[src/rtl/uart_tx_serializer.sv]
// UART transmit serializer: start bit, 5-8 data bits, optional parity, 1/1.5/2 stop bits.
// Optional build macro UART_TX_PARITY_INJECT_EN adds inject_parity_err for forced parity errors.
//
// state      | meaning
// IDLE       | line high, tx_ready may assert
// START_BIT  | line low for one bit period
// DATA_BITS  | N data bits shifted out from the latched character
// PARITY_BIT | parity bit (only when latched parity_en is set)
// STOP_BIT   | line high for 1, 1.5 or 2 bit periods
module uart_tx_serializer #(
  parameter int CHAR_LENGTH    = 8,
  parameter int BAUD_DIV_WIDTH = 16
) (
  input  logic                      clk,
  input  logic                      reset,
  input  logic [BAUD_DIV_WIDTH-1:0] cfg_baud_div,
  input  logic [3:0]                cfg_oversampling,
  input  logic [3:0]                cfg_uart_type,
  input  logic [1:0]                cfg_stop_bit,
  input  logic                      cfg_msb_first,
  input  logic                      cfg_parity_en,
  input  logic                      cfg_parity_type,
  input  logic [CHAR_LENGTH-1:0]    tx_data,
  input  logic                      tx_valid,
`ifdef UART_TX_PARITY_INJECT_EN
  input  logic                      inject_parity_err,
`endif
  output logic                      tx_ready,
  output logic                      tx,
  output logic                      busy,
  output logic [3:0]                fsm_state
);

  typedef enum logic [3:0] {
    IDLE       = 4'd0,
    START_BIT  = 4'd1,
    DATA_BITS  = 4'd2,
    PARITY_BIT = 4'd3,
    STOP_BIT   = 4'd4
  } state_t;

  localparam logic [BAUD_DIV_WIDTH-1:0] DIV_ONE = BAUD_DIV_WIDTH'(1);

  state_t                    state;
  logic [BAUD_DIV_WIDTH-1:0] div_q;
  logic [4:0]                os_q;
  logic [1:0]                stop_q;
  logic                      parity_en_q;
  logic                      parity_q;
  logic [CHAR_LENGTH-1:0]    shift_q;
  logic [3:0]                n_q;
  logic [3:0]                bit_cnt;
  logic [BAUD_DIV_WIDTH-1:0] baud_cnt;
  logic [4:0]                tick_cnt;

  logic                      type_ok;
  logic                      accept;
  logic [BAUD_DIV_WIDTH-1:0] div_eff;
  logic [4:0]                os_eff;
  logic [CHAR_LENGTH-1:0]    data_mask;
  logic [CHAR_LENGTH-1:0]    data_rev;
  logic [CHAR_LENGTH-1:0]    data_ordered;
  logic [3:0]                rev_shift;
  logic                      parity_bit;
  logic [4:0]                stop_ticks;

  assign type_ok   = (cfg_uart_type >= 4'd5) && (cfg_uart_type <= 4'd8);
  assign tx_ready  = (state == IDLE) && !reset && type_ok;
  assign accept    = tx_valid && tx_ready;
  assign busy      = (state != IDLE);
  assign fsm_state = state;

  // Character is pre-ordered at acceptance so the datapath always shifts out bit 0 first.
  always_comb begin
    div_eff   = (cfg_baud_div == '0) ? DIV_ONE : cfg_baud_div;
    os_eff    = (cfg_oversampling == 4'd0) ? 5'd2 : {1'b0, cfg_oversampling};
    data_mask = ~({CHAR_LENGTH{1'b1}} << cfg_uart_type);
    data_rev  = '0;
    for (int i = 0; i < CHAR_LENGTH; i++) begin
      data_rev[i] = tx_data[CHAR_LENGTH-1-i];
    end
    rev_shift    = 4'(CHAR_LENGTH) - cfg_uart_type;
    data_ordered = (cfg_msb_first ? (data_rev >> rev_shift) : tx_data) & data_mask;
    parity_bit   = (^(tx_data & data_mask)) ^ cfg_parity_type;
`ifdef UART_TX_PARITY_INJECT_EN
    parity_bit   = parity_bit ^ inject_parity_err;
`endif
  end

  always_comb begin
    case (stop_q)
      2'd0:    stop_ticks = os_q + (os_q >> 1);
      2'd2:    stop_ticks = os_q << 1;
      default: stop_ticks = os_q;
    endcase
  end

  always_ff @(posedge clk) begin
    if (reset) begin
      state       <= IDLE;
      tx          <= 1'b1;
      div_q       <= '0;
      os_q        <= '0;
      stop_q      <= '0;
      parity_en_q <= 1'b0;
      parity_q    <= 1'b0;
      shift_q     <= '0;
      n_q         <= '0;
      bit_cnt     <= '0;
      baud_cnt    <= '0;
      tick_cnt    <= '0;
    end else if (state == IDLE) begin
      tx <= 1'b1;
      if (accept) begin
        div_q       <= div_eff;
        os_q        <= os_eff;
        stop_q      <= cfg_stop_bit;
        parity_en_q <= cfg_parity_en;
        parity_q    <= parity_bit;
        shift_q     <= data_ordered;
        n_q         <= cfg_uart_type;
        bit_cnt     <= '0;
        baud_cnt    <= div_eff - DIV_ONE;
        tick_cnt    <= os_eff - 5'd1;
        state       <= START_BIT;
        tx          <= 1'b0;
      end
    end else if (baud_cnt != '0) begin
      baud_cnt <= baud_cnt - DIV_ONE;
    end else if (tick_cnt != 5'd0) begin
      baud_cnt <= div_q - DIV_ONE;
      tick_cnt <= tick_cnt - 5'd1;
    end else begin
      // Terminal count of the current bit period: advance to the next bit.
      baud_cnt <= div_q - DIV_ONE;
      tick_cnt <= os_q - 5'd1;
      case (state)
        START_BIT: begin
          state   <= DATA_BITS;
          tx      <= shift_q[0];
          shift_q <= shift_q >> 1;
          bit_cnt <= 4'd1;
        end
        DATA_BITS: begin
          if (bit_cnt == n_q) begin
            if (parity_en_q) begin
              state <= PARITY_BIT;
              tx    <= parity_q;
            end else begin
              state    <= STOP_BIT;
              tx       <= 1'b1;
              tick_cnt <= stop_ticks - 5'd1;
            end
          end else begin
            tx      <= shift_q[0];
            shift_q <= shift_q >> 1;
            bit_cnt <= bit_cnt + 4'd1;
          end
        end
        PARITY_BIT: begin
          state    <= STOP_BIT;
          tx       <= 1'b1;
          tick_cnt <= stop_ticks - 5'd1;
        end
        default: begin
          state <= IDLE;
          tx    <= 1'b1;
        end
      endcase
    end
  end

endmodule
[config.mk]
export PLATFORM = asap7
export DESIGN_NAME = uart_tx_serializer
export DESIGN_NICKNAME = d
export VERILOG_FILES = /design/src/rtl/uart_tx_serializer.sv
export SDC_FILE = /design/constraint.sdc
export NUM_CORES = 1
export LEC_CHECK = 0
export ABC_AREA = 1
export ABC_CLOCK_PERIOD_IN_PS = 290
export BUFFER_PORTS_ARGS = -buffer_cell BUFx3_ASAP7_75t_R
export CORE_UTILIZATION = 56
export CORNER = BC
export CTS_BUF_LIST = BUFx8_ASAP7_75t_R
export DETAILED_ROUTE_END_ITERATION = 10
export GPL_TIMING_DRIVEN = 1
export PLACE_DENSITY = 0.8
export SYNTH_ARGS = -nofsm -noshare
export SYNTH_HDL_FRONTEND = slang
export SYNTH_SLANG_ARGS = --single-unit
[constraint.sdc]
# times in ps, capacitances in fF
create_clock -name clk -period 290 [get_ports clk]
set_input_delay 14.5 -clock clk [delete_from_list [all_inputs] [get_ports clk]]
set_output_delay 14.5 -clock clk [all_outputs]
set_load 5 [all_outputs]
[asap7_excerpts/config.mk]
# Some lines of asap7/config.mk
# A value set with ?= is a default, which the design's own settings replace.
export DONT_USE_CELLS          = *x1p*_ASAP7* *xp*_ASAP7*
export DONT_USE_CELLS          += SDF* ICG*
export IO_PLACER_H             ?= M4
export IO_PLACER_V             ?= M5
export MIN_ROUTING_LAYER       ?= M2
export MIN_CLK_ROUTING_LAYER   ?= M4
export MAX_ROUTING_LAYER       ?= M7
[asap7_excerpts/tech.lef]
# Some lines of asap7/lef/asap7_tech_1x_201209.lef
LAYER M2
  TYPE ROUTING ;
  DIRECTION HORIZONTAL ;
  WIDTH 0.018 ;
  PITCH 0.045 0.036 ;
END M2
LAYER M3
  TYPE ROUTING ;
  DIRECTION VERTICAL ;
  PITCH 0.036 ;
  WIDTH 0.018 ;
END M3
LAYER M4
  TYPE ROUTING ;
  DIRECTION HORIZONTAL ;
  PITCH 0.048 ;
  WIDTH 0.024 ;
END M4
LAYER M5
  TYPE ROUTING ;
  DIRECTION VERTICAL ;
  PITCH 0.048 ;
  WIDTH 0.024 ;
END M5
LAYER M6
  TYPE ROUTING ;
  DIRECTION HORIZONTAL ;
  PITCH 0.064 ;
  WIDTH 0.032 ;
END M6
LAYER M7
  TYPE ROUTING ;
  DIRECTION VERTICAL ;
  PITCH 0.064 ;
  WIDTH 0.032 ;
  TYPE ROUTING ;
  DIRECTION VERTICAL ;
END M7
# Some lines of asap7/lef/asap7sc7p5t_28_R_1x_220121a.lef
SITE asap7sc7p5t
  CLASS CORE ;
  SIZE 0.054 BY 0.270 ;
END asap7sc7p5t
[asap7_excerpts/setRC.tcl]
# Some lines of asap7/setRC.tcl
# kohm/um and fF/um, for estimates until the routed wires are extracted.
set_layer_rc -layer M2 -resistance 4.62311E-02 -capacitance 1.84542E-01
set_layer_rc -layer M3 -resistance 3.63251E-02 -capacitance 1.53955E-01
set_layer_rc -layer M4 -resistance 2.03083E-02 -capacitance 1.89434E-01
set_layer_rc -layer M5 -resistance 1.93005E-02 -capacitance 1.71593E-01
set_layer_rc -layer M6 -resistance 1.18619E-02 -capacitance 1.76146E-01
set_layer_rc -layer M7 -resistance 1.25311E-02 -capacitance 1.47030E-01
set_wire_rc -signal -resistance 3.23151E-02 -capacitance 1.73323E-01
set_wire_rc -clock -resistance 5.13971E-02 -capacitance 1.44549E-01
[asap7_excerpts/cells.lib]
/* Parts of the Liberty data used for synthesis and timing (excerpt, values as in the source). It
   holds, for a selection of cell families, the type with the most total area after synthesis of run
   1. It also covers part of the worst setup path after synthesis of run 1. Delay tables are given
   for some arcs of that path. Further tables are examples, with their first few index points only.
   Units and nominal conditions, the same in each file, are given once. Other cells, attributes and
   tables are omitted. */
/* asap7/lib/NLDM/asap7sc7p5t_AO_RVT_FF_nldm_211120.lib.gz */
library (asap7sc7p5t_AO_RVT_FF_nldm_211120) {
  delay_model : table_lookup;
  capacitive_load_unit (1,ff);
  leakage_power_unit : "1pW";
  time_unit : "1ps";
  voltage_unit : "1V";
  nom_temperature : 0;
  nom_voltage : 0.77;
  operating_conditions (PVT_0P77V_0C) {
    process : 1;
    temperature : 0;
    voltage : 0.77;
  }
  cell (AO21x1_ASAP7_75t_R) {
    area : 0.08748;
    leakage_power () {
      value : 82.0151;
    }
    pin (Y) {
      direction : output;
      function : "(A1 * A2) + (B)";
    }
    pin (A1) {
      direction : input;
      capacitance : 0.620008;
    }
    pin (A2) {
      direction : input;
      capacitance : 0.634173;
    }
    pin (B) {
      direction : input;
      capacitance : 0.634463;
    }
  }
}
/* asap7/lib/NLDM/asap7sc7p5t_INVBUF_RVT_FF_nldm_220122.lib.gz */
library (asap7sc7p5t_INVBUF_RVT_FF_nldm_211120) {
  lu_table_template (delay_template_7x7_x1) {
    variable_1 : input_net_transition;
    variable_2 : total_output_net_capacitance;
  }
  cell (BUFx2_ASAP7_75t_R) {
    area : 0.0729;
    pin (Y) {
      direction : output;
      function : "A";
      timing () {
        related_pin : "A";
        timing_sense : positive_unate;
        timing_type : combinational;
        cell_fall (delay_template_7x7_x1) {
          index_1 ("5, 10, 20, 40, 80, 160, 320");
          index_2 ("1.44, 2.88, 5.76, 11.52, 23.04, 46.08, 92.16");
          values ( \
            "13.3951, 15.6055, 19.421, 26.363, 39.8217, 66.6058, 120.096", \
            "15.033, 17.2451, 21.0313, 27.9712, 41.4448, 68.2199, 121.71", \
            "18.1586, 20.3794, 24.1683, 31.066, 44.5322, 71.325, 124.821", \
            "22.9131, 25.2633, 29.1814, 36.1697, 49.6531, 76.4239, 129.922", \
            "29.5341, 32.0679, 36.0939, 43.2757, 56.7233, 83.4518, 136.725", \
            "38.7051, 41.5085, 45.8997, 53.2235, 66.7106, 93.3994, 146.873", \
            "51.8613, 55.0698, 59.9474, 67.7138, 81.4166, 108.192, 161.789" \
          );
        }
      }
    }
    pin (A) {
      direction : input;
      capacitance : 0.577042;
    }
  }
  cell (INVx1_ASAP7_75t_R) {
    area : 0.04374;
    leakage_power () {
      value : 32.6162;
    }
    pin (Y) {
      direction : output;
      function : "!A";
    }
    pin (A) {
      direction : input;
      capacitance : 0.683716;
    }
  }
  cell (INVx2_ASAP7_75t_R) {
    area : 0.05832;
    pin (Y) {
      direction : output;
      function : "!A";
      timing () {
        related_pin : "A";
        timing_sense : negative_unate;
        timing_type : combinational;
        cell_fall (delay_template_7x7_x1) {
          index_1 ("5, 10, 20, 40, 80, 160, 320");
          index_2 ("1.44, 2.88, 5.76, 11.52, 23.04, 46.08, 92.16");
          values ( \
            "4.47426, 6.20442, 9.5891, 16.3103, 29.6125, 56.3383, 109.688", \
            "5.5889, 7.70026, 11.1566, 17.8942, 31.1912, 57.9566, 111.218", \
            "7.02784, 9.84565, 14.151, 21.0103, 34.3626, 60.9401, 114.352", \
            "8.81972, 12.6278, 18.3764, 26.9845, 40.8532, 67.3162, 120.692", \
            "10.8972, 15.9492, 23.5895, 35.3561, 52.8341, 80.2448, 133.61", \
            "13.0908, 19.7824, 30.0078, 45.5245, 69.041, 104.484, 160.105", \
            "14.6247, 23.7224, 37.5652, 58.4144, 90.0868, 136.842, 207.862" \
          );
        }
      }
    }
    pin (A) {
      direction : input;
      capacitance : 1.32045;
    }
  }
}
/* asap7/lib/NLDM/asap7sc7p5t_SIMPLE_RVT_FF_nldm_211120.lib.gz */
library (asap7sc7p5t_SIMPLE_RVT_FF_nldm_250407) {
  lu_table_template (delay_template_7x7) {
    variable_1 : input_net_transition;
    variable_2 : total_output_net_capacitance;
  }
  cell (NAND2x1_ASAP7_75t_R) {
    area : 0.08748;
    cell_leakage_power : 73.0228;
    leakage_power () {
      value : 73.0228;
    }
    pin (Y) {
      direction : output;
      function : "(!A) + (!B)";
    }
    pin (A) {
      direction : input;
      capacitance : 1.07898;
    }
    pin (B) {
      direction : input;
      capacitance : 1.08055;
    }
  }
  cell (NAND2x2_ASAP7_75t_R) {
    area : 0.1458;
    pin (Y) {
      direction : output;
      function : "(!A) + (!B)";
      timing () {
        related_pin : "B";
        timing_sense : negative_unate;
        timing_type : combinational;
        cell_fall (delay_template_7x7) {
          index_1 ("5, 10, 20, 40, 80, 160, 320");
          index_2 ("1.44, 2.88, 5.76, 11.52, 23.04, 46.08, 92.16");
          values ( \
            "5.19586, 6.74077, 9.7204, 15.5943, 27.2733, 50.5912, 97.2108", \
            "6.33679, 8.18775, 11.2237, 17.1119, 28.8092, 52.1383, 98.758", \
            "7.66387, 10.1078, 13.9841, 20.1783, 31.9038, 55.2383, 101.869", \
            "9.16517, 12.4305, 17.5801, 25.558, 38.0818, 61.4642, 108.167", \
            "10.6479, 14.888, 21.7986, 32.4248, 48.6971, 73.8867, 120.57", \
            "11.4928, 17.1735, 26.2761, 40.5253, 62.1803, 94.8745, 145.462", \
            "10.3385, 17.9382, 30.049, 48.7805, 77.8976, 121.511, 187.362" \
          );
        }
      }
    }
    pin (A) {
      direction : input;
      capacitance : 2.09909;
    }
    pin (B) {
      direction : input;
      capacitance : 2.22176;
    }
  }
  cell (NOR2x1_ASAP7_75t_R) {
    area : 0.08748;
    cell_leakage_power : 45.8729;
    leakage_power () {
      value : 45.8729;
    }
    pin (Y) {
      direction : output;
      function : "(!A * !B)";
    }
    pin (A) {
      direction : input;
      capacitance : 1.08944;
    }
    pin (B) {
      direction : input;
      capacitance : 1.10419;
    }
  }
}
/* asap7/lib/NLDM/asap7sc7p5t_SEQ_RVT_FF_nldm_220123.lib */
library (asap7sc7p5t_SEQ_RVT_FF_nldm_220123) {
  power_lut_template (passive_power_template_7x1) {
    variable_1 : input_transition_time;
  }
  cell (DFFHQNx1_ASAP7_75t_R) {
    area : 0.2916;
    leakage_power () {
      value : 150.698;
    }
    pin (QN) {
      direction : output;
      function : "IQN";
    }
    pin (CLK) {
      direction : input;
      capacitance : 0.52201;
      internal_power () {
        when : "(!D * !QN)";
        fall_power (passive_power_template_7x1) {
          index_1 ("5, 10, 20");
          values ( \
            "0.729938, 0.724046, 0.718802" \
          );
        }
      }
    }
    pin (D) {
      direction : input;
      capacitance : 0.62135;
    }
    ff (IQN,IQNN) {
      clocked_on : "CLK";
      next_state : "!D";
    }
  }
}
* Word level (Yosys, flattened, before mapping)
Index checks and enable logic that the tools add are counted.
** Word-level totals
- Flip-flop bits (word level) :: 67
- Bits in latches :: 0
- Memory bits (writable) :: 0
- Bits in read-only memories :: 0
- Input bits :: 40
- Output and inout bits :: 7
- Word-level logic and storage cells :: 99
- Memories kept :: 0
** Operators by class
- Add/sub/neg operators :: 10
- Multipliers :: 0
- Div/mod/pow operators :: 0
- Order comparisons :: 2
- Eq/ne operators :: 10
- Shift-type cells :: 2
- Multiplexer cells :: 40
- Bitwise logic cells :: 4
- Reduce and logical (&&, ||, !) cells :: 19
** Operators by type and width (count)
- $mux W16 :: 4
- $mux W8 :: 6
- $sub A16 B1 Y16 const B :: 3
- $mux W4 :: 11
- $mux W5 :: 6
- $pmux W5 S2 :: 2
- $and A8 B8 Y8 :: 2
- $logic_not A16 Y1 :: 1
- $pmux W8 S2 :: 1
- $reduce_bool A16 Y1 :: 1
- $sub A5 B1 Y5 const B :: 3
- $pmux W4 S3 :: 1
- $eq A4 B2 Y1 const B :: 2
- $logic_not A4 Y1 :: 2
- $not A8 Y8 :: 1
- $pmux W4 S2 :: 1
- $reduce_xor A8 Y1 :: 1
- $shl A8 B4 Y8 const A :: 1
- $shr A8 B4 Y8 :: 1
- $mux W1 :: 6
- $ne A2 B2 Y1 const B :: 3
- $ne A3 B3 Y1 const B :: 2
- $reduce_and A2 Y1 :: 3
- $add A5 B4 Y5 :: 1
- 19 further kinds :: 22

* Longest topological paths before layout
Gate-level depths: netlist of run 1.
- Depth after elaboration :: 9
- Depth in mapped cells :: 13
- Depth with buffers taken out :: 13

* Worst setup path before layout of run 1
No wires, ideal clock.
- Path kind :: register -> register
- Start point :: register state[1] (netlist: fsm_state[1])
- End point :: register baud_cnt[11]
- Library setup time :: 15.3 ps
- Data arrival time :: 239.9 ps
- Required time :: 274.7 ps
- Path slack :: 34.7 ps
- Stages on the path, launching flop included :: 10
- Path buffers :: 1
- Period minus slack after synthesis :: 255.3 ps
- Cell sequence :: DFFHQNx1 AND2x2 NAND2x2 AO21x1 OR4x1 OAI21x1 INVx2 BUFx2 AO21x1 AOI21x1
** Between the ends
- Longest elaborated chain between the ends :: 5
- Elaborated cells on any way between the ends :: 6
- Those cells by class :: eq/ne: 1; mux: 1; reduce/logical: 4
** RTL lines
- start, declared :: RTL line 44 : state_t state;
- start signal, assigned :: RTL line 100 : state <= IDLE;
- start signal, assigned :: RTL line 125 : state <= START_BIT;
- start signal, assigned :: RTL line 139 : state <= DATA_BITS;
- $logic_not A4 Y1 (*) :: RTL line 68, 112
- $logic_and A1 B1 Y1 (2 in a row) :: RTL line 68 : assign tx_ready = (state == IDLE) && !reset && type_ok;
- $logic_and A1 B1 Y1 :: RTL line 69 : assign accept = tx_valid && tx_ready;
- $ne A2 B2 Y1 (no source line)
- end signal, assigned :: RTL line 123 : baud_cnt <= div_eff - DIV_ONE;
- end signal, assigned :: RTL line 129 : baud_cnt <= baud_cnt - DIV_ONE;
- end signal, assigned :: RTL line 131 : baud_cnt <= div_q - DIV_ONE;
- end, declared :: RTL line 53 : logic [BAUD_DIV_WIDTH-1:0] baud_cnt;
Mark *: on every way between the ends. The rest lies on a longest branch, timed or not.
A chain may end at the register's enable or synchronous reset.

* Final worst setup path of run 1
- Start point :: register state[2] (netlist: fsm_state[2])
- End point :: register baud_cnt[7]
Same word-level chain as after synthesis.

* Cells and area after synthesis of run 1, for the excerpt's cell types
** Instances and area
- DFFHQNx1 :: count 65, area 18.954 um2
- AO21x1 :: count 96, area 8.398 um2
- NAND2x1 :: count 86, area 7.523 um2
- NOR2x1 :: count 76, area 6.648 um2
- INVx1 :: count 83, area 3.630 um2
- BUFx2 :: count 25, area 1.822 um2
- NAND2x2 :: count 2, area 0.292 um2
- INVx2 :: count 2, area 0.117 um2
- other types (24) :: count 237, area 27.789 um2
- total :: count 672, area 75.174 um2

* Cell delays on the worst setup path before layout of run 1
No wires, ideal clock.
** Launch
- Path kind :: register -> register
- Clock arrival at the launching flip-flop :: 0.0 ps
** Arcs
- DFFHQNx1 :: pins CLK to QN, transitions rise to rise, input slew 0.0 ps, load 3.78 fF, cell delay 43.8 ps
- AND2x2 :: pins B to Y, transitions rise to rise, input slew 30.9 ps, load 2.90 fF, cell delay 23.2 ps
- NAND2x2 :: pins B to Y, transitions rise to fall, input slew 13.2 ps, load 6.16 fF, cell delay 12.5 ps
- AO21x1 :: pins B to Y, transitions fall to fall, input slew 21.5 ps, load 1.94 fF, cell delay 22.0 ps
- OR4x1 :: pins A to Y, transitions fall to fall, input slew 13.1 ps, load 2.86 fF, cell delay 31.1 ps
- OAI21x1 :: pins A2 to Y, transitions fall to rise, input slew 20.6 ps, load 7.62 fF, cell delay 29.1 ps
- INVx2 :: pins A to Y, transitions rise to fall, input slew 49.8 ps, load 6.08 fF, cell delay 20.2 ps
- BUFx2 :: pins A to Y, transitions fall to fall, input slew 25.4 ps, load 8.18 fF, cell delay 28.4 ps
- AO21x1 :: pins A1 to Y, transitions fall to fall, input slew 23.4 ps, load 1.24 fF, cell delay 20.9 ps
- AOI21x1 :: pins B to Y, transitions fall to rise, input slew 10.0 ps, load 0.62 fF, cell delay 8.8 ps
** End of the path
- Data arrival time :: 239.9 ps
- Required time :: 274.7 ps
- Path slack :: 34.7 ps

==> summary.md, run 1 <==
| Metric | Value |
|---|---|
| Yosys cell types | 32 |
| RSZ-0062 raised after global routing | no |
| R2r setup slk | 20 ps |
| Final period demand of the worst path | 270 ps |
| Hold EP | div_q[4] |
| Largest delay share family, worst path | simple AND/OR/NAND/NOR gates |
| Die Span Y | roughly 14 µm |
| WP data arrival | 301 ps |
| Fin Hold WS | 0.525 ps |
| Placed cell area | 80.9 µm² |
| VDD IR max | 7.84 mV |
| Setup ws final | 20.1 ps |
| Required time of the worst setup path | 321 ps |
| Syn Inst Count | 672 |
| Avg WL per Cell | ~1.8 µm |
| R2R Path End | baud_cnt[7] |
| List of most frequent post-synthesis cells | 96 x AO21x1, 86 x NAND2x1, 83 x INVx1, 76 x NOR2x1, 69 x AOI21x1 |
| Num CTS Buffers | 9 |
| Worst-skew pair later-pin latency | 41 ps |
| Std-Cell Rows | 42 |
| Via-to-Cell Ratio | 6.97 |
| CTS tree | done |
| Worst Hold Launch | cfg_baud_div[4] |
| Hold-critical path depth | 3 |
| Share of layout cells above drive strength 1 | 25.6% |
| Fill count | 732 |
| Top_reg_cell synth | DFFHQNx1 |
| Pwr dens | 27100 nW/µm² |
| Final core utilization | 65.5% |
| 1st-iter DRT viols | between 100 and 150 |
| Final Hold Viols | 0 |
| Gp weighted congestion | 0.543 |
| Sequential share of the synthesized area | 25.2% |
| Critical-path maximum fanout | 38 |
| Synth top area cells | DFFHQNx1 25%, AO21x1 11%, AOI21x1 11% |
| Final instance area | 85.8 µm² |
| Final setup viols | 0 |
| Vias in the first global route | 5606 |
| Die area | 185 µm² |
| Share of flip-flops with an asynchronous set or reset | 0% |
| Pre-antenna DRT Iters | 4 |
| Clock transition at path regs | between 10 and 15 ps |
| Clk sinks | 65 |
| Detailed Place HPWL | between 1000 and 1500 µm |
| Syn_area_per_cell | 0.112 µm² |
| Setup Total Neg Slack | 0 ps |
| Worst slew pin tran | 92.0 ps |
| Yosys warns | 1 |
| Post-DRT Antenna Nets | 0 |
| Setup Crit Path Kind | register to register |
| Synthesized net count | 712 |
| Port bufs | between 40 and 50 |
| Share of the synthesized area in the top cell type | 25.2% |
| H-tree levels | 3 |
| Overall Global Routing Usage | a little over a tenth |
| Clk_skew | 2.75 ps |
| Cell accounting for the most synthesized area | DFFHQNx1 |
| Yosys reg bits | 65 |
| Reg2Reg Launch Point | fsm_state[2] |
| Setup crit end kind | register |
| Core ar. | about 130 µm² |
| CP dominant cell by count | NAND2x1 |
| Final Cycle Share | roughly 93% |
| # Max-Cap Violations | 0 |
| Place WS | 22.7 ps |
| Crit-path max cell delay | 49 ps |
| Status | finished clean |
| Ports | 47 |
| Leading cell type by number of instances after synthesis | AO21x1 |
| Global-route wire length before repair | 2490 µm |
| Fmax | 3710 MHz |
| DR vias | about 5900 |
| Area grow syn2layout | 14.1% |
| Antenna cell count | 0 |
| Worst-path cell chain | AND3x1 -> BUFx6f -> NAND2x1 -> OAI21x1 -> AOI21x1 -> NAND2x1 -> NOR2x1 -> NAND2x1 -> BUFx3 -> XNOR2x2 -> AOI21x1 |
| Root Driver | BUFx8 |
| Clock Tree Buf Depth | 2 |
| Post-CTS Resized | 0 |
| Die Wd | 13.6 µm |
| DRC viols | 0 |
| Post-Syn Area | 75.2 µm² |
| Initial Utilization | approximately 57% |
| CP Launch Type | register |
| Final Slew Violations | 0 |
| Headroom to the max-slew limit | roughly 71% |
| FF-to-FF path depth | 11 |
| Leak pwr | ~53 nW |
| Crit path buf inv count | 2 |
| HP Class | input port to register |
| Largest net degree at the start of global routing | 39 |
| Nets | 793 |
| Total Wirelength | 1510 µm |
| Total grt overflow | 0 |
| Slowest CP cell | DFFHQNx1 |
-- through the flow --
stage / instances / total power [mW]
2_1_floorplan: 672 / 1.85
3_3_place_gp: 789 / 2.00
3_5_place_dp: 789 / 2.02
4_1_cts: 839 / 2.33
5_1_grt: 842 / 2.41
6_report: 842 / 2.33
-- cell usage in the layout, fill, tap and decap left out, types with 3 or more instances in the layout --
master | netlist | routed
NOR3x1 | 4 | 4
OAI21x1 | 22 | 22
DFFHQNx1 | 65 | 65
NAND3x1 | 5 | 5
AOI21x1 | 69 | 69
OA21x2 | 21 | 21
INVx2 | 2 | 4
NOR2x1 | 76 | 76
AND2x2 | 21 | 21
OAI22x1 | 3 | 3
XNOR2x2 | 8 | 8
NAND2x1 | 86 | 86
BUFx3 | 2 | 59
AND3x1 | 37 | 37
XOR2x2 | 21 | 21
BUFx2 | 25 | 37
INVx1 | 83 | 84
OA211x2 | 4 | 4
BUFx8 | 0 | 10
AO21x1 | 96 | 96
AOI22x1 | 7 | 7
-- power breakdown --
part	internal [mW]	switching [mW]
Clock	0.164	0.139
Combinational	0.583	0.888
Sequential	0.486	0.0683
-- tightest hold or removal path, stage by stage --
cell,delay (ps)
BUFx2,11
BUFx3,13
AO21x1,15
-- cells by family (layout without fill, tap and decap cells) --
kind of cell | after synthesis | after routing | share of synthesized area [%]
buffers and inverters | 113 | 199 | 7.84
xor gates and xnor gates | 29 | 29 | 6.19
and+or+nand+nor | 236 | 236 | 28.6
AOI/OAI and AO/OA | 228 | 228 | 32.1
DFF | 65 | 65 | 25.2
other | 1 | 1 | 0.0582
-- per-layer routing --
metal,vias up,routed length [µm],GRT usage [%]
M1,2369,-,-
M2,3160,544,22.3
M3,286,802,23.0
M4,54,117,2.90
M5,0,44,2.39
M6,0,0,0
M7,-,0,0
-- area by class of cell --
class	instances	area [µm²]	area share [%]
Sequential cell	65	19.0	22.1
Inverter	85	3.75	4.37
Multi-Input combinational cell	493	50.3	58.6
Clock buffer	10	1.75	2.04
Tie cell	1	0.0437	0.0510
Clock inverter	6	0.408	0.476
Tap cell	84	2.45	2.86
Timing Repair Buffer	98	8.15	9.50
-- state kept, by name, summed over array words and instances, names as in the netlist --
name and cells:
div_q 16, tick_cnt 5, tx 1, parity_q 1
os_q 4, bit_cnt 4, n_q 4, stop_q 2
fsm_state 3, shift_q 8, baud_cnt 16, parity_en_q 1
-- what timing repair did --
item	4_1_cts	5_1_grt
endpoints found under the hold margin	24	3
hold buffers	34	3
setup buffers	0	0
-- worst max path at each step --
| stage | slack (ps) | startpoint | endpoint | cells past startpoint |
|---|---|---|---|---|
| finish | 20 | fsm_state[2] | baud_cnt[7] | 11 |
| global route | 11 | fsm_state[2] | baud_cnt[7] | 11 |
| CTS | 25 | baud_cnt[2] | baud_cnt[10] | 12 |
| detailed placement | 23 | baud_cnt[2] | baud_cnt[10] | 12 |
| global placement | 28 | fsm_state[1] | baud_cnt[9] | 11 |
| floorplan | 35 | fsm_state[1] | baud_cnt[11] | 9 |
(Power assumes the default switching activity.)
==> run 2, diff against run 1 <==
- RECOVER_POWER: default -> 25
- SETUP_SLACK_MARGIN: default -> 30.0
==> summary.md, run 2 (same netlist as run 1, synthesis figures left out) <==
| Metric | Value |
|---|---|
| Status | finished clean |
| Crit-path max cell delay | 52 ps (+2 ps) |
| Share of layout cells above drive strength 1 | 26.9% (+1.3 points) |
| Setup ws final | 28.1 ps (+8.00 ps) |
| Area occupied by multi-input gates | 50.6 µm² (+0.61%) |
| Ports | 47 (unchanged) |
| Port bufs | 45 (unchanged) |
| Leak pwr | 54.2 nW (+2.1%) |
| DR WL M3 | 815 µm (+1.6%) |
| Avg WL per Cell | 1.80 µm (+0.32%) |
| Worst-skew pair later-pin latency | 41 ps (about the same) |
| Commonest non-fill, non-tap cells in the layout | 96 x AO21x1, 86 x NAND2x1, 84 x INVx1, 75 x NOR2x1, 69 x AOI21x1 |
| M2 Wirelength | 548 µm (+0.74%) |
| Fmax | 3820 MHz (+3.1%) |
| H-tree levels | 3 (unchanged) |
| Area grow syn2layout | 15.7% |
| Slowest CP cell | DFFHQNx1 |
| CP dominant cell by count | AO21x1 |
| Nets | 802 (+1.1%) |
| Final instance area | 87.0 µm² (+1.4%) |
| Core ar. | 131 µm² (unchanged) |
| Largest net degree at the start of global routing | 37 (-5.1%) |
| Num CTS Buffers | 9 (unchanged) |
| Placed cell area | 80.9 µm² (unchanged) |
| Via-to-Cell Ratio | 6.96 (-0.16%) |
| WP data arrival | 293 ps (-8 ps) |
| Top Metal Used | M5 |
| Worst slew pin tran | 95.8 ps (+3.78 ps) |
| Overall Global Routing Usage | 10.5% (+0.058 points) |
| Std-Cell Rows | 42 (unchanged) |
| Post-DRT Antenna Nets | 0 (unchanged) |
| Setup Total Neg Slack | 0 ps (unchanged) |
| DP Cell Count | 789 (unchanged) |
| Final setup viols | 0 (unchanged) |
| Reg area | 19.0 µm² (unchanged) |
| CTS tree | done |
| Place WS | 22.7 ps (unchanged) |
| Clock transition at path regs | 12 ps (about the same) |
| Clk_skew | 2.81 ps (+0.0625 ps) |
| Antenna cell count | 0 (unchanged) |
| Final Slew Violations | 0 (unchanged) |
| Required time of the worst setup path | 321 ps (about the same) |
| Non-Filler Instances | 851 (+1.1%) |
| Detailed Place HPWL | 1150 µm (unchanged) |
| Die area | 185 µm² (unchanged) |
| Total grt overflow | 0 (unchanged) |
| Crit path buf inv count | 2 (unchanged) |
| Gp weighted congestion | 0.543 (unchanged) |
| # Max-Cap Violations | 0 (unchanged) |
| Pre-antenna DRT Iters | 3 (-1) |
| Global-route wire length before repair | 2500 µm (+0.52%) |
| Critical-path maximum fanout | 29 (-24%) |
| Final core utilization | 66.4% (+0.91 points) |
| CP Launch Type | register |
| Clock Tree Buf Depth | 2 (unchanged) |
| M4 WL | 122 µm (+4.3%) |
| Vias in the first global route | 5633 (+0.48%) |
| Final Hold Viols | 0 (unchanged) |
| Most common cell after layout, fill and taps aside | AO21x1 |
| Root Driver | BUFx8 |
| DRC viols | 0 (unchanged) |
| Die Span Y | 13.6 µm (unchanged) |
| Die Wd | 13.6 µm (unchanged) |
| Worst-path cell chain | AND2x2 -> NAND2x2 -> AO21x1 -> OR4x1 -> NOR2x1 -> INVx1 -> BUFx2 -> AO21x1 -> AOI21x1 |
| VDD IR max | 7.49 mV (-4.5%) |
| Total Wirelength | 1530 µm (+1.4%) |
| Largest delay share family, worst path | simple AND/OR/NAND/NOR gates |
| Pwr dens | 27500 nW/µm² (+1.4%) |
| Fill count | 723 (-1.2%) |
| Final period demand of the worst path | 262 ps (-8.00 ps) |
| DR vias | 5922 (+0.90%) |
| 1st-iter DRT viols | 98 (-10%) |
| Setup Crit Path Kind | register to register |
| Headroom to the max-slew limit | 70.1% (-1.2 points) |
| Initial Utilization | 57.4% (unchanged) |
| Setup crit end kind | register |
| Final Cycle Share | 90.3% (-2.8 points) |
| HP Class | input port to register |
| RSZ-0062 raised after global routing | no |
| Clk sinks | 65 (unchanged) |
| Regs by FF count | baud_cnt (16), div_q (16), shift_q (8) |
==> run 2: cell types whose count changed in the layout (fill, tap and decap cells not counted), sizes merged <==
cell  before  now
BUF      108  117
==> run 2: worst reg2reg max path: cells and delay by family, from the launching register on <==
| kind | cells | stage delay [ps] |
|---|---|---|
| AOI/OAI and AO/OA | 3 | 66 |
| buffers and inverters | 2 | 50 |
| DFF | 1 | 52 |
| and+or+nand+nor | 4 | 85 |
==> run 2: where the power goes <==
group	internal (mW)	switching, mW
combinational	0.625	0.909
clock	0.164	0.139
sequential	0.486	0.0689
==> run 2: worst paths after layout <==
check                                     start  endpoint  slack [ps]  cells after the start
worst max register to register     fsm_state[1]   os_q[1]          28                      9
worst min register to register         div_q[0]  div_q[0]          37                      1
worst min-delay path            cfg_baud_div[9]  div_q[9]         0.3                      3
worst max-delay path               fsm_state[1]   os_q[1]          28                      9
==> run 2: metal layers <==
metal / track usage, % / vias up
M4: 2.81 / 51
M1: - / 2386
M6: 0 / 0
M3: 23.1 / 305
M2: 22.4 / 3180
M5: 2.39 / 0
M7: 0 / -
==> run 2: layout make-up <==
type | instances | area share, %
tap | 84 | 2.82
multi-input combinational | 493 | 58.2
inverter | 85 | 4.31
timing repair buffer | 107 | 10.4
clock buffer | 10 | 2.01
clock inverter | 6 | 0.469
tie | 1 | 0.0503
sequential | 65 | 21.8
==> run 2: metrics by stage <==
stage,power [mW],hold slack (ps)
after floorplan,1.85,18.1
after global placement,2.00,29.0
after detailed placement,2.02,29.3
after CTS,2.35,0.0664
after global routing,2.47,0.0145
final,2.39,0.294
==> run 2: timing repair <==
action | CTS | global route
gates cloned | 1 | 0
hold buffers | 34 | 3
setup buffers | 0 | 8
endpoints found under the hold margin | 24 | 3
pin swaps | 0 | 2
setup endpoints to repair | 6 | 17
resized for setup | 3 | 5
==> run 3, diff against run 2 <==
- ABC_CLOCK_PERIOD_IN_PS: 290 -> 230
- CTS_CLUSTER_DIAMETER: default -> 5
- PLACE_DENSITY: 0.8 -> 0.83
- clock period: 290 -> 230 ps (I/O delays scaled with it)
==> summary.md, run 3 (same netlist as run 1, synthesis figures left out) <==
| Metric | Value |
|---|---|
| Largest net degree at the start of global routing | 36 (-2.7%) |
| Clock share of power | 10.9% (-1.8 points) |
| Pre-antenna DRT Iters | 4 (+1) |
| Reg power frac | 18.5% (-4.7 points) |
| Fmax | 4250 MHz (+11%) |
| Regs by FF count | baud_cnt (16), div_q (16), shift_q (8) |
| Setup crit end kind | register |
| Die area | 185 µm² (unchanged) |
| Clk sinks | 65 (unchanged) |
| Status | finished, violations left |
| DP Cell Count | 855 (+8.4%) |
| Required time of the worst setup path | 263 ps (-58 ps) |
| Commonest non-fill, non-tap cells in the layout | 119 x BUFx3, 95 x AO21x1, 79 x NAND2x1, 78 x INVx1, 69 x AOI21x1 |
| Worst Hold Launch | tx_data[3] |
| Fill count | 597 (-17%) |
| Share of layout cells above drive strength 1 | 37.5% (+11 points) |
| Vias in the first global route | 6343 (+13%) |
| Worst slew pin tran | 83.7 ps (-12.1 ps) |
| Std-Cell Rows | 42 (unchanged) |
| Final Hold Viols | 0 (unchanged) |
| Final core utilization | 75.0% (+8.6 points) |
| Ports | 47 (unchanged) |
| Port bufs | 45 (unchanged) |
| VDD IR max | 10.8 mV (+45%) |
| Overall Global Routing Usage | 11.9% (+1.4 points) |
| Leak pwr | 67.5 nW (+24%) |
| Total grt overflow | 0 (unchanged) |
| Antenna cell count | 0 (unchanged) |
| Worst-path cell chain | NAND2x1 -> NOR2x1 -> NAND2x1 -> NOR2x2 -> AOI21x1 -> NOR2x1 -> NOR3x1 -> NAND2x2 -> NOR2x1 -> BUFx3 -> AOI21x1 -> AOI21x1 |
| Non-Filler Instances | 945 (+11%) |
| Clk_skew | 2.24 ps (-0.573 ps) |
| Root Driver | BUFx8 |
| Gp weighted congestion | 0.551 (+1.5%) |
| Worst-skew pair later-pin latency | 42 ps (about the same) |
| Critical-path maximum fanout | 6 (-79%) |
| Post-DRT Antenna Nets | 0 (unchanged) |
| Setup Crit Path Kind | register to register |
| Gate power share | 70.6% (+6.5 points) |
| Detailed Place HPWL | 1230 µm (+7.0%) |
| Setup ws final | -5.12 ps (-33.2 ps) |
| Global-route wire length before repair | 2810 µm (+12%) |
| Pwr dens | 37300 nW/µm² (+36%) |
| HP Class | input port to register |
| R2R Path End | baud_cnt[11] |
| Num CTS Buffers | 9 (unchanged) |
| CP Launch Type | register |
| Headroom to the max-slew limit | 73.9% (+3.8 points) |
| DRC viols | 0 (unchanged) |
| Slowest CP cell | DFFHQNx1 |
| # Max-Cap Violations | 0 (unchanged) |
| Clock transition at path regs | 12 ps (about the same) |
| Place WS | -10.0 ps (-32.7 ps) |
| Internal power | 2.06 mW (+61%) |
| CTS tree | done |
| Setup Total Neg Slack | -17.3 ps (-17.3 ps) |
| R2r setup slk | -5 ps (-33 ps) |
| Die Wd | 13.6 µm (unchanged) |
| M4 WL | 154 µm (+26%) |
| Reg2Reg Launch Point | baud_cnt[4] |
| Clock Tree Buf Depth | 2 (unchanged) |
| H-tree levels | 3 (unchanged) |
| Crit-path max cell delay | 40 ps (-12 ps) |
| Via-to-Cell Ratio | 6.88 (-1.2%) |
| Final period demand of the worst path | 235 ps (-26.8 ps) |
| DR vias | 6497 (+9.7%) |
| 1st-iter DRT viols | 115 (+17%) |
| Final setup viols | 8 (+8) |
| Hold EP | shift_q[3] |
| Total Wirelength | 1780 µm (+17%) |
| Avg WL per Cell | 1.89 µm (+5.0%) |
| Final Cycle Share | 102% (+12 points) |
| Area grow syn2layout | 30.8% |
| Nets | 896 (+12%) |
| Initial Utilization | 57.4% (unchanged) |
| Core ar. | 131 µm² (unchanged) |
| Fin Hold WS | 2.35 ps (+2.05 ps) |
| WP data arrival | 269 ps (-25 ps) |
| Die Span Y | 13.6 µm (unchanged) |
| NetSw | 1.61 mW (+44%) |
| RSZ-0062 raised after global routing | yes |
| M2 Wirelength | 597 µm (+8.9%) |
| Largest delay share family, worst path | simple AND/OR/NAND/NOR gates |
| Crit path buf inv count | 1 (-1) |
| Failing checks | negative setup slack |
| DR WL M3 | 981 µm (+20%) |
| Sw frac | 43.8% (-2.9 points) |
| Most common cell after layout, fill and taps aside | BUFx3 |
| Hold-critical path depth | 4 (+1) |
| FF-to-FF path depth | 12 (+3) |
| Final Slew Violations | 0 (unchanged) |
run 3: cell count changes in the layout (fill, tap and decap cells not counted), moves of 7 or more:
cell     change
NOR2x2       +7
BUFx3       +61
BUFx6f      +24
NOR2x1       -7
NAND2x2      +7
NAND2x1      -7
run 3: worst max-delay path by stage:
stage	startpoint	slack, ps	depth (start not counted)	endpoint
final	baud_cnt[4]	-5	12	baud_cnt[11]
after global routing	fsm_state[1]	-11	12	baud_cnt[15]
after CTS	baud_cnt[4]	4	13	baud_cnt[11]
after detailed placement	fsm_state[2]	-10	12	baud_cnt[14]
after global placement	fsm_state[2]	-6	12	baud_cnt[14]
after floorplan	fsm_state[1]	-22	10	shift_q[0]
run 3: worst reg2reg max path: stages (launching register included):
cell and delay [ps]:
DFFHQNx1 40, NAND2x1 16, NOR2x1 15, NAND2x1 17
NOR2x2 19, AOI21x1 15, NOR2x1 20, NOR3x1 21
NAND2x2 15, NOR2x1 14, BUFx3 18, AOI21x1 8
AOI21x1 9
run 3: layer usage:
metal / GRT usage (%) / up-vias / part of all wire (%)
M7: 0 / - / 0
M2: 24.2 / 3487 / 34
M5: 2.96 / 0 / 2.7
M4: 2.86 / 64 / 8.6
M6: 0 / 0 / 0
M1: - / 2574 / -
M3: 27.4 / 372 / 55
run 3: final cells by class:
class,instances,area (µm²),share of cell area (%)
tie,1,0.0437,0.0445
clock inverter,6,0.510,0.519
inverter,85,3.92,3.99
tap,84,2.45,2.49
multi-input combinational,493,51.4,52.3
timing repair buffer,201,19.2,19.6
clock buffer,10,1.75,1.78
sequential,65,19.0,19.3
run 3: repair_timing:
action,CTS,global route
endpoints found under the setup margin,64,66
resized for setup,42,22
setup buffers,11,8
hold endpoints to repair,27,0
gates cloned,7,1
hold buffers,47,0
pin swaps,25,14
run 3: power groups by stage:
stage	Clock (mW)	Sequential [mW]	Combinational, mW
3_5_place_dp	0	0.689	2.19
5_1_grt	0.415	0.684	2.67
3_3_place_gp	0	0.687	2.15
2_1_floorplan	0	0.706	1.67
4_1_cts	0.399	0.677	2.44
6_report	0.398	0.679	2.59
run 3: per-stage QoR:
stage                     total power [mW]  cell area [µm²]
after floorplan                       2.37             75.9
after global placement                2.84             87.5
after detailed placement              2.88             87.5
after CTS                             3.51             96.5
after global routing                  3.77             98.3
final                                 3.67             98.3
